==> config.mk <==
export PLATFORM = asap7
export DESIGN_NAME = dmem_burst_master
export DESIGN_NICKNAME = d
export VERILOG_FILES = /design/src/rtl/dmem_burst_master.sv
export SDC_FILE = /design/constraint.sdc
export NUM_CORES = 1
export LEC_CHECK = 0
export ABC_AREA = 1
export BUFFER_PORTS_ARGS = -buffer_cell BUFx4_ASAP7_75t_R
export CAP_MARGIN = 10
export CORE_MARGIN = 2
export CORE_UTILIZATION = 30
export CORNER = BC
export DETAILED_ROUTE_END_ITERATION = 8
export GPL_ROUTABILITY_DRIVEN = 0
export PLACE_DENSITY = 0.69
export SLEW_MARGIN = 20
export SYNTH_ARGS = -nofsm -noshare
export SYNTH_HDL_FRONTEND = slang
export SYNTH_SLANG_ARGS = --single-unit
==> constraint.sdc <==
# times in ps, capacitances in fF
create_clock -name clk -period 160 [get_ports clk]
set_input_delay 16 -clock clk [delete_from_list [all_inputs] [get_ports clk]]
set_output_delay 16 -clock clk [all_outputs]
set_load 5 [all_outputs]
==> src/rtl/dmem_burst_master.sv <==
// dmem_burst_master: burst load/store sequencer for a single-port 32x32 data memory
// with one-cycle registered reads and synchronous writes.
module dmem_burst_master #(
  parameter int ADDR_W = 5,
  parameter int LEN_W  = 4
) (
  input  logic              clk,
  input  logic              reset,
  input  logic              req_valid,
  output logic              req_ready,
  input  logic              req_write,
  input  logic [ADDR_W-1:0] req_addr,
  input  logic [LEN_W-1:0]  req_len,
  input  logic              wdata_valid,
  output logic              wdata_ready,
  input  logic [31:0]       wdata,
  output logic              rdata_valid,
  output logic [31:0]       rdata,
  output logic              done,
  output logic [31:0]       mem_address,
  output logic [31:0]       mem_wdata,
  output logic              mem_read,
  output logic              mem_write,
  input  logic [31:0]       mem_rdata
);
  typedef enum logic [1:0] {IDLE, WR, RD, DONE} state_t;
  state_t            r_state, w_next;
  logic [ADDR_W-1:0] r_idx;
  logic [LEN_W:0]    r_rem;
  logic              r_rd_pend;
  logic              w_last;
  assign w_last = r_rem == (LEN_W+1)'(1);
  always_ff @(posedge clk)
    if (!reset) r_state <= IDLE;
    else r_state <= w_next;
  always_comb
    w_next = r_state == IDLE ? (req_valid ? (req_write ? WR : RD) : IDLE) :
             r_state == WR   ? (wdata_valid && w_last ? DONE : WR) :
             r_state == RD   ? (w_last ? DONE : RD) : IDLE;
  always_comb begin
    req_ready   = r_state == IDLE;
    wdata_ready = r_state == WR;
    mem_write   = r_state == WR && wdata_valid;
    mem_read    = r_state == RD;
    mem_address = (mem_read || wdata_ready) ? {{(32-ADDR_W){1'b0}}, r_idx} : '0;
    mem_wdata   = wdata_ready ? wdata : '0;
    done        = r_state == DONE;
  end
  // a zero length field encodes the maximum burst of 2^LEN_W words
  always_ff @(posedge clk)
    if (!reset) begin
      r_idx     <= '0;
      r_rem     <= '0;
      r_rd_pend <= 1'b0;
    end else begin
      r_rd_pend <= mem_read;
      if (req_valid && req_ready) begin
        r_idx <= req_addr;
        r_rem <= req_len == '0 ? {1'b1, {LEN_W{1'b0}}} : {1'b0, req_len};
      end else if (mem_read || mem_write) begin
        r_idx <= r_idx + ADDR_W'(1);
        r_rem <= r_rem - (LEN_W+1)'(1);
      end
    end
  assign rdata_valid = r_rd_pend;
  assign rdata       = r_rd_pend ? mem_rdata : '0;
endmodule

==> results of run 1 <==
-- logic make-up after synthesis --
group,synth area share (%)
buffers and inverters,19.5
DFF,15.9
AOI/OAI and AO/OA,18.6
and+or+nand+nor,43.9
xor gates and xnor gates,2.01
other,0.183
-- worst max path at each step --
| stage | start | to | slack [ps] | depth (start not counted) |
|---|---|---|---|---|
| after global placement | r_state[0]$_SDFF_PN0_ | mem_address[4] | 3 | 6 |
| after global routing | r_state[0]$_SDFF_PN0_ | mem_address[4] | -15 | 6 |
| after floorplan | r_state[0]$_SDFF_PN0_ | mem_address[1] | 4 | 4 |
| after CTS | r_state[0]$_SDFF_PN0_ | mem_wdata[27] | -11 | 5 |
| after detailed placement | r_state[0]$_SDFF_PN0_ | mem_address[3] | 2 | 6 |
| final | r_state[0]$_SDFF_PN0_ | mem_address[3] | -9 | 6 |
-- power breakdown --
part	total, mW	internal [mW]	switching, mW
sequential	0.159	0.146	0.0136
clock	0.0755	0.0333	0.0422
combinational	0.514	0.252	0.263
-- per-layer routing --
layer / GRT usage, % / share of wire (%) / wire length [µm] / vias up
M1: - / - / - / 1028
M2: 14.3 / 37 / 369 / 1229
M3: 11.4 / 38 / 384 / 225
M4: 3.90 / 16 / 160 / 77
M5: 2.72 / 8.6 / 86 / 0
M6: 0 / 0 / 0 / 0
M7: 0 / 0 / 0 / -
-- state kept, by name, indices dropped and copies added (netlist names) --
| name | count |
|---|---|
| r_state | 2 |
| r_idx | 5 |
| r_rem | 5 |
| rdata_valid | 1 |
-- final cells by class --
| type | count | area (µm²) |
|---|---|---|
| clock buffers | 4 | 0.292 |
| fillers | 397 | 31.5 |
| inverters | 21 | 1.11 |
| multi-input cells | 153 | 15.9 |
| flip-flops and latches | 13 | 3.79 |
| well taps | 64 | 1.87 |
| tie cells | 27 | 1.18 |
| repair buffers | 186 | 20.9 |
-- layout by cell type (no fill, tap or decap), drive strengths merged, types with 4 or more instances in the layout --
cell | Yosys | layout
AND2 | 38 | 38
NOR2 | 15 | 15
TIELO | 1 | 27
DFFHQN | 13 | 13
AND3 | 32 | 32
BUF | 41 | 190
NAND3 | 4 | 4
AO21 | 4 | 4
NAND2 | 21 | 21
OAI21 | 10 | 10
OA21 | 5 | 5
INV | 21 | 21
AOI21 | 14 | 14
-- worst max-delay path, stage by stage (launching register included) --
cell and delay [ps]:
DFFHQNx1 40, BUFx6f 17, INVx8 8, NAND2x2 11, INVx3 10, OA21x2 19, BUFx6f 14
-- stage by stage --
step / power, mW / area, µm² / hold slack (ps) / utilization, %
2_1_floorplan: 0.481 / 25.0 / 14.8 / -
3_3_place_gp: 0.615 / 40.5 / 33.8 / 53.0
3_5_place_dp: 0.616 / 40.5 / 33.8 / 53.0
4_1_cts: 0.716 / 42.8 / 4.92 / 56.0
5_1_grt: 0.773 / 45.0 / 5.59 / 58.8
6_report: 0.749 / 45.0 / 5.60 / 58.8
-- repair_timing --
item	CTS	global route
endpoints found under the setup margin	65	84
gates cloned	1	3
pin swaps	2	4
resized for setup	53	41
setup buffers	6	8
endpoints found under the hold margin	1	0
hold buffers	1	0
==> impl_metrics.toml, run 1 <==
[sta]
worst_pin_slew_ps = 45.4
fin_tns_setup_ps = -237
finalSetupViolations = 44
clock.fmax_mhz = 5920
grt_setup_unrepaired = "yes"
layout_min_cycle_time_ps = 169
timing.slew.headroom_pct = 85.8
worst_slack_ps = -8.84
report.final.slew_viol_count = 0
timing_hold_violations_final = 0
final.setup_skew_ps = 1.90
finalCritPeriodShare_pct = 106

[drt]
route.final.wire_length_mm = 1.00
antenna_violating_nets_post_route = 0
drt-vias-per-instance = 5.47
post_drt_wl_per_cell_um = 2.14
drt_iter0_drc = 19
vias = 2559
drc = 0
firstDrtPassIters = 2

[yosys]
postSynth.topFlopCell = "DFFHQNx1"
netlist.top_cell.by_area = "DFFHQNx1"
mappedNetlistArea_um2 = 23.9
synth.distinct_cells = 26
synthCells = 229
synth_top_area_share_pct = 15.9
mean_area_per_synthesized_cell_um2 = 0.104
synth-warning-count = 1
synth.yosys.seq_area_share_pct = 15.9
synth_async_sr_flop_share_pct = 0
synthTopCellsByArea = "DFFHQNx1 (16%), AND2x2 (14%), AND3x1 (12%)"
yosys_register_bits = 13
synth.top_cells.by_count = "AND2x2 (37), BUFx2 (37), AND3x1 (32), INVx1 (20), NAND2x1 (20)"

[floorplan]
io_pins = 180
floorplan.die_area_um2 = 167
dieHeight_um = 12.9
rows = 32
start_util_pct = 31.2
die_width_um = 12.9
core_region_area_um2 = 76.5

[clocking]
worst_skew_pair.late_latency_ps = 31
numCtsBuffers = 3
cts-root-to-sink-buffers = 2
clock_sinks = 13
clock-root-buffer = "BUFx2"
clock_slew_at_the_register_clock_pins_of_the_worst_setup_and_hold_paths_ps = 18
tritoncts_clock_tree = "done"
h-tree-depth = 1

[placement]
dpl_worst_slack_ps = 2.39
placedCellCount = 446
final_hpwl_from_detailed_placement_um = 859
io_buffers = 152

[outcome]
violations = "negative setup slack"
status = "complete, but fails checks"

[cells_and_area]
layout-drive-gt1-share_pct = 62.6
num-nets-final = 483
diodes = 0
post_route_non_filler_standard_cell_count = 468
area.growth.synth_to_final_pct = 88.4

[worst_setup_path]
critical_path.reg2reg.endpoint = "r_idx[2]$_SDFFE_PN0P_"
worstPathRequired_ps = 144
worstSetupEndpointType = "primary output"
crit_path_start_kind = "register"
worst-setup-path-type = "register to primary output"
r2r_setup_slack_ps = -2
reg2reg_depth = 8
worst_r2r_startpoint = "r_state[1]$_SDFF_PN0_"
critical_path_peak_fanout = 6
cp.arrival_ps = 153

[global_route]
grt_first_pass_wirelength_mm = 1.39
globalRouteTotalUtil_pct = 6.56
first_global_vias = 2357
global_route.overflow_total = 0
grt_start_max_net_pins = 34

[worst_hold_path]
min-delay-path-class = "input pin to register"
holdCritStartpoint = "req_write"
hold-path-cell-count = 3
worst_hold_path.endpoint = "r_state[0]$_SDFF_PN0_"

[pwr]
cellLeakagePower_nw = 35.2
worst_ir_drop_vdd_uv = 3940
power_density_nw_per_um2 = 16600

[flow_run]
max_cap_violations = 0
Power figures use the tool's default switching activity.
==> run 2, diff against run 1 <==
--- a/config.mk
+++ b/config.mk
@@ -9,11 +9,11 @@
 export BUFFER_PORTS_ARGS = -buffer_cell BUFx4_ASAP7_75t_R
 export CAP_MARGIN = 10
 export CORE_MARGIN = 2
-export CORE_UTILIZATION = 30
+export CORE_UTILIZATION = 35
 export CORNER = BC
 export DETAILED_ROUTE_END_ITERATION = 8
 export GPL_ROUTABILITY_DRIVEN = 0
-export PLACE_DENSITY = 0.69
+export PLACE_DENSITY = 0.78
 export SLEW_MARGIN = 20
 export SYNTH_ARGS = -nofsm -noshare
 export SYNTH_HDL_FRONTEND = slang
==> run 2 against run 1 <==
Net effect: clock power down 0.7%; the flow still finishes with violations (negative setup slack); wire length grew 7.4%; die area fell by 10%; final cell count increased by 0.43%; worst setup slack got worse by 3.0 ps; critical endpoint is now mem_address[1]; via count up 3.4%.
==> impl_metrics.toml, run 2 (synthesis results as in run 1) <==
[outcome]
status = "complete, but fails checks"
violations = "negative setup slack"

[floorplan]
start_util_pct = 35.9
floorplan.die_area_um2 = 150
die_width_um = 12.3
rows = 30
dieHeight_um = 12.3
core_region_area_um2 = 66.5
io_pins = 180

[drt]
route.final.wire_length_mm = 1.08
vias = 2646
antenna_violating_nets_post_route = 0
post_drt_wl_per_cell_um = 2.29
drt-vias-per-instance = 5.63
firstDrtPassIters = 3
drt_iter0_drc = 39
drc = 0

[cells_and_area]
area.growth.synth_to_final_pct = 96.7
diodes = 0
layout.filler_cells = 317
highest_count_cells_in_the_layout_ignoring_fill_and_taps = "BUFx4 (112), BUFx6f (51), AND2x2 (34)"
num-nets-final = 489
layout-drive-gt1-share_pct = 63.9
fin_area_um2 = 47.0
finalCoreUtilization_pct = 70.7
layout.cells.most_common = "BUFx4"
layout_top_registers = "r_idx: 5 flops, r_rem: 5 flops, r_state: 2 flops"

[clocking]
clock_sinks = 13
clock-root-buffer = "BUFx2"
cts-root-to-sink-buffers = 2
tritoncts_clock_tree = "done"
clock_slew_at_the_register_clock_pins_of_the_worst_setup_and_hold_paths_ps = 19
h-tree-depth = 1
numCtsBuffers = 3
worst_skew_pair.late_latency_ps = 31

[flow_run]
max_cap_violations = 0

[worst_setup_path]
path_cells = "INVx1 -> NAND2x1 -> INVx2 -> OA21x2 -> BUFx6f"
cp.arrival_ps = 156
worst-setup-path-type = "register to primary output"
worstPathRequired_ps = 144
critical_path.reg2reg.endpoint = "r_idx[1]$_SDFFE_PN0P_"
cpPeakStageDelay_ps = 47
critical_path_peak_fanout = 6
r2r_setup_slack_ps = -9
worstSetupEndpointType = "primary output"
first_element_of_the_critical_path = "r_state[1]$_SDFF_PN0_"
worst_r2r_startpoint = "r_state[1]$_SDFF_PN0_"
reg2reg_depth = 8
crit_end = "mem_address[1]"
crit_path_top_delay_cell = "DFFHQNx1"
crit_path_start_kind = "register"

[global_route]
grt_first_pass_wirelength_mm = 1.50
grt_start_max_net_pins = 18
first_global_vias = 2455
globalRouteTotalUtil_pct = 7.86
global_route.overflow_total = 0

[sta]
finalSetupViolations = 51
worst_pin_slew_ps = 67.2
final.setup_skew_ps = 2.35
finalCritPeriodShare_pct = 107
timing.slew.headroom_pct = 79.0
grt_setup_unrepaired = "yes"
worst_slack_ps = -11.9
layout_min_cycle_time_ps = 172
timing_hold_violations_final = 0
report.final.slew_viol_count = 0
clock.fmax_mhz = 5820

[worst_hold_path]
min-delay-path-class = "input pin to register"

[pwr]
worst_ir_drop_vdd_uv = 4390
power_density_nw_per_um2 = 16700
cellLeakagePower_nw = 38.4
totalPowerFinal_mw = 0.785

[placement]
placed_cell_area_um2 = 40.8
final_hpwl_from_detailed_placement_um = 863
io_buffers = 152
==> run 2: how the worst min path moves through the flow <==
stage,start,to,slack [ps],cells past startpoint
6_report,req_write,r_state[0]$_SDFF_PN0_,4,3
3_3_place_gp,reset,r_rem[4]$_SDFFE_PN0P_,34,3
2_1_floorplan,reset,r_rem[4]$_SDFFE_PN0P_,15,2
4_1_cts,req_write,r_state[0]$_SDFF_PN0_,6,3
3_5_place_dp,reset,r_rem[4]$_SDFFE_PN0P_,34,3
5_1_grt,req_write,r_state[0]$_SDFF_PN0_,4,3
==> run 2: routing by layer <==
layer / track usage, % / up-vias / routed length, µm
M1: - / 1040 / -
M2: 16.8 / 1291 / 386
M3: 13.7 / 239 / 437
M4: 5.16 / 76 / 177
M5: 3.08 / 0 / 73
M6: 0 / 0 / 0
M7: 0 / - / 0
==> run 2: final cells by class <==
cell class / instances / area (µm²) / share of cell area (%)
multi-input cells: 153 / 16.2 / 34.5
tie cells: 27 / 1.18 / 2.51
flip-flops and latches: 13 / 3.79 / 8.06
repair buffers: 192 / 22.6 / 48.1
inverters: 21 / 1.15 / 2.45
well taps: 60 / 1.75 / 3.72
clock buffers: 4 / 0.292 / 0.620
==> run 2: metrics by stage <==
| step | instances | TNS (ps) | hold slack [ps] | worst slack (ps) |
|---|---|---|---|---|
| 3_5_place_dp | 445 | 0 | 33.9 | 7.16 |
| 5_1_grt | 470 | -674 | 3.94 | -17.7 |
| 2_1_floorplan | 255 | 0 | 14.8 | 3.51 |
| 6_report | 470 | -406 | 4.22 | -11.9 |
| 4_1_cts | 458 | -177 | 5.76 | -8.57 |
| 3_3_place_gp | 445 | 0 | 33.9 | 7.92 |
==> run 2: what timing repair did <==
action | in CTS | in global routing
pin swaps | 1 | 38
hold buffers | 1 | 0
gates cloned | 3 | 5
setup buffers | 5 | 7
endpoints found under the setup margin | 66 | 64
gates resized for setup | 100 | 30
hold endpoints to repair | 1 | 0
==> run 2: power by group <==
part | internal [mW] | switching, mW | total [mW]
clock network | 0.0333 | 0.0417 | 0.0750
registers | 0.146 | 0.0140 | 0.160
logic | 0.276 | 0.274 | 0.551
==> run 2: worst max-delay path: cells and delay by family (launching register included) <==
family	cells	cell delay [ps]
flip-flops	1	47
AO/OA/AOI/OAI	1	21
buffers and inverters	3	40
AND/OR/NAND/NOR	1	15
==> run 3, diff against run 2 <==
--- a/config.mk
+++ b/config.mk
@@ -9,11 +9,11 @@
 export BUFFER_PORTS_ARGS = -buffer_cell BUFx4_ASAP7_75t_R
 export CAP_MARGIN = 10
 export CORE_MARGIN = 2
-export CORE_UTILIZATION = 35
+export CORE_UTILIZATION = 39
 export CORNER = BC
 export DETAILED_ROUTE_END_ITERATION = 8
 export GPL_ROUTABILITY_DRIVEN = 0
-export PLACE_DENSITY = 0.78
+export PLACE_DENSITY = 0.82
 export SLEW_MARGIN = 20
 export SYNTH_ARGS = -nofsm -noshare
 export SYNTH_HDL_FRONTEND = slang
==> constraint.sdc (replaced) <==
# times in ps, capacitances in fF
create_clock -name clk -period 170 [get_ports clk]
set_input_delay 17 -clock clk [delete_from_list [all_inputs] [get_ports clk]]
set_output_delay 17 -clock clk [all_outputs]
set_load 5 [all_outputs]
==> run 3 against run 2 <==
Net effect: the flow still finishes with violations (negative setup slack); cell area is 5.9% lower; via count is 1.3% higher; utilization is 5.1 points higher; worst setup slack better by 11 ps; final cell count is 3.4% lower; hold slack better by 2.6 ps; flip-flop and latch count stayed put; sequential share of layout area is 0.50 points higher; critical path type unchanged; largest power group unchanged.
==> impl_metrics.toml, run 3 (synthesis results as in run 1) <==
[clocking]
clock_sinks = 13
cts-root-to-sink-buffers = 2
tritoncts_clock_tree = "done"
worst_skew_pair.late_latency_ps = 31
clock_slew_at_the_register_clock_pins_of_the_worst_setup_and_hold_paths_ps = 17
clock-root-buffer = "BUFx2"
h-tree-depth = 1
numCtsBuffers = 3

[drt]
drt-vias-per-instance = 5.90
vias = 2680
antenna_violating_nets_post_route = 0
firstDrtPassIters = 2
routed-wl-m4_um = 229
route.final.wire_length_mm = 1.14
post_drt_wl_per_cell_um = 2.50
m3WireLength_um = 470
drc = 0
drt_iter0_drc = 51
wirelength_m2_um = 370

[worst_hold_path]
worst_hold_path.endpoint = "r_state[0]$_SDFF_PN0_"
holdCritStartpoint = "req_write"
hold-path-cell-count = 3
min-delay-path-class = "input pin to register"

[outcome]
violations = "negative setup slack"
status = "complete, but fails checks"

[worst_setup_path]
critical_path.reg2reg.endpoint = "r_idx[2]$_SDFFE_PN0P_"
cp.arrival_ps = 154
worstPathRequired_ps = 153
worstSetupEndpointType = "primary output"
critical_path_peak_fanout = 6
worst_r2r_startpoint = "r_state[1]$_SDFF_PN0_"
r2r_setup_slack_ps = 3
path_cells = "BUFx6f -> INVx8 -> NAND2x2 -> INVx3 -> OA21x2 -> BUFx6f"
worst-setup-path-type = "register to primary output"
crit_path_top_delay_cell = "DFFHQNx1"
cpPeakStageDelay_ps = 40
reg2reg_depth = 8
cpMostUsedCell = "BUFx6f"
crit_path_start_kind = "register"

[pwr]
worst_ir_drop_vdd_uv = 4130
cellLeakagePower_nw = 35.0
power_density_nw_per_um2 = 15700

[floorplan]
rows = 28
die_width_um = 11.8
core_region_area_um2 = 58.4
start_util_pct = 40.9
io_pins = 180
floorplan.die_area_um2 = 140
dieHeight_um = 11.8

[sta]
timing_hold_violations_final = 0
finalSetupViolations = 7
report.final.slew_viol_count = 0
worst_pin_slew_ps = 78.5
timing.slew.headroom_pct = 75.5
layout_min_cycle_time_ps = 171
final.setup_skew_ps = 2.02
fin_tns_setup_ps = -4.28
grt_setup_unrepaired = "yes"
finalCritPeriodShare_pct = 101
clock.fmax_mhz = 5850
worst_slack_ps = -1.07

[cells_and_area]
area.growth.synth_to_final_pct = 85.2
num-nets-final = 477
layout_top_registers = "r_idx: 5 flops, r_rem: 5 flops, r_state: 2 flops"
layout.filler_cells = 276
diodes = 0
highest_count_cells_in_the_layout_ignoring_fill_and_taps = "BUFx4 (113), BUFx6f (40), AND2x2 (37)"
layout-drive-gt1-share_pct = 60.8
layout.cells.most_common = "BUFx4"

[flow_run]
max_cap_violations = 0

[global_route]
first_global_vias = 2291
grt_start_max_net_pins = 34
global_route.overflow_total = 0
globalRouteTotalUtil_pct = 8.44
grt_first_pass_wirelength_mm = 1.45

[placement]
dpl_worst_slack_ps = 12.1
final_hpwl_from_detailed_placement_um = 946
io_buffers = 152
-- run 3: cell types whose count changed in the layout (fill, tap and decap cells not counted), moves of 2 or more --
cell and delta:
NOR2x2 -4, BUFx12f -3, INVx2 -2, AND2x2 +3, NOR2x1 +4, BUFx6f -11
AND2x4 -3, AND3x1 +2, BUFx3 -8, BUFx4f +9, AND3x4 -2
-- run 3: worst max-delay path by stage --
| stage | to | slack, ps | cells after the start | start |
|---|---|---|---|---|
| 2_1_floorplan | mem_address[1] | 13 | 4 | r_state[0]$_SDFF_PN0_ |
| 3_3_place_gp | mem_address[2] | 15 | 6 | r_state[1]$_SDFF_PN0_ |
| 3_5_place_dp | r_idx[1]$_SDFFE_PN0P_ | 12 | 7 | r_state[1]$_SDFF_PN0_ |
| 4_1_cts | mem_wdata[4] | 0.09 | 4 | r_state[1]$_SDFF_PN0_ |
| 5_1_grt | mem_address[4] | -7 | 6 | r_state[0]$_SDFF_PN0_ |
| 6_report | mem_address[4] | -1 | 6 | r_state[0]$_SDFF_PN0_ |
-- run 3: metal layers --
layer | share of wire (%) | track usage, % | up-vias
M2 | 33 | 16.7 | 1317
M4 | 20 | 7.22 | 69
M6 | 0 | 0 | 0
M3 | 41 | 15.2 | 278
M5 | 5.9 | 2.55 | 0
M1 | - | - | 1016
M7 | 0 | 0 | -
-- run 3: metrics by stage --
step / hold WS (ps) / utilization, % / total power [mW] / instance area [µm²] / cells
after floorplan: 15.8 / - / 0.452 / 25.0 / 255
after CTS: 6.70 / 72.2 / 0.665 / 42.2 / 445
after global placement: 34.7 / 68.3 / 0.569 / 39.9 / 434
after detailed placement: 34.7 / 68.3 / 0.571 / 39.9 / 434
after global routing: 5.94 / 75.8 / 0.716 / 44.3 / 454
final: 6.79 / 75.8 / 0.696 / 44.3 / 454
-- run 3: where the power goes --
group | total (mW) | switching [mW] | internal [mW] | leakage (nW)
sequential | 0.150 | 0.0131 | 0.137 | 2.11
combinational | 0.476 | 0.245 | 0.232 | 32.7
clock | 0.0698 | 0.0385 | 0.0313 | 0.174
total | 0.696 | 0.296 | 0.400 | 35.0
-- run 3: timing repair --
item | 4_1_cts | 5_1_grt
setup buffers | 6 | 7
gates cloned | 1 | 2
endpoints found under the hold margin | 1 | 0
endpoints found under the setup margin | 41 | 76
gates resized for setup | 53 | 44
hold buffers | 1 | 0
pin swaps | 2 | 19
-- run 3: cell type report --
type                       count  area [µm²]  area share, %
timing repair buffer         180        20.7           46.7
inverter                      21        1.15           2.60
tie                           27        1.18           2.67
multi-input combinational    153        15.5           35.1
clock buffer                   4       0.292          0.659
tap                           56        1.63           3.69
sequential                    13        3.79           8.57
-- run 3: critical path: cells and delay by family, from the launching register on --
family / cells / cell delay (ps)
AO/OA/AOI/OAI: 1 / 19
buffers and inverters: 4 / 49
flip-flops: 1 / 40
AND/OR/NAND/NOR: 1 / 12
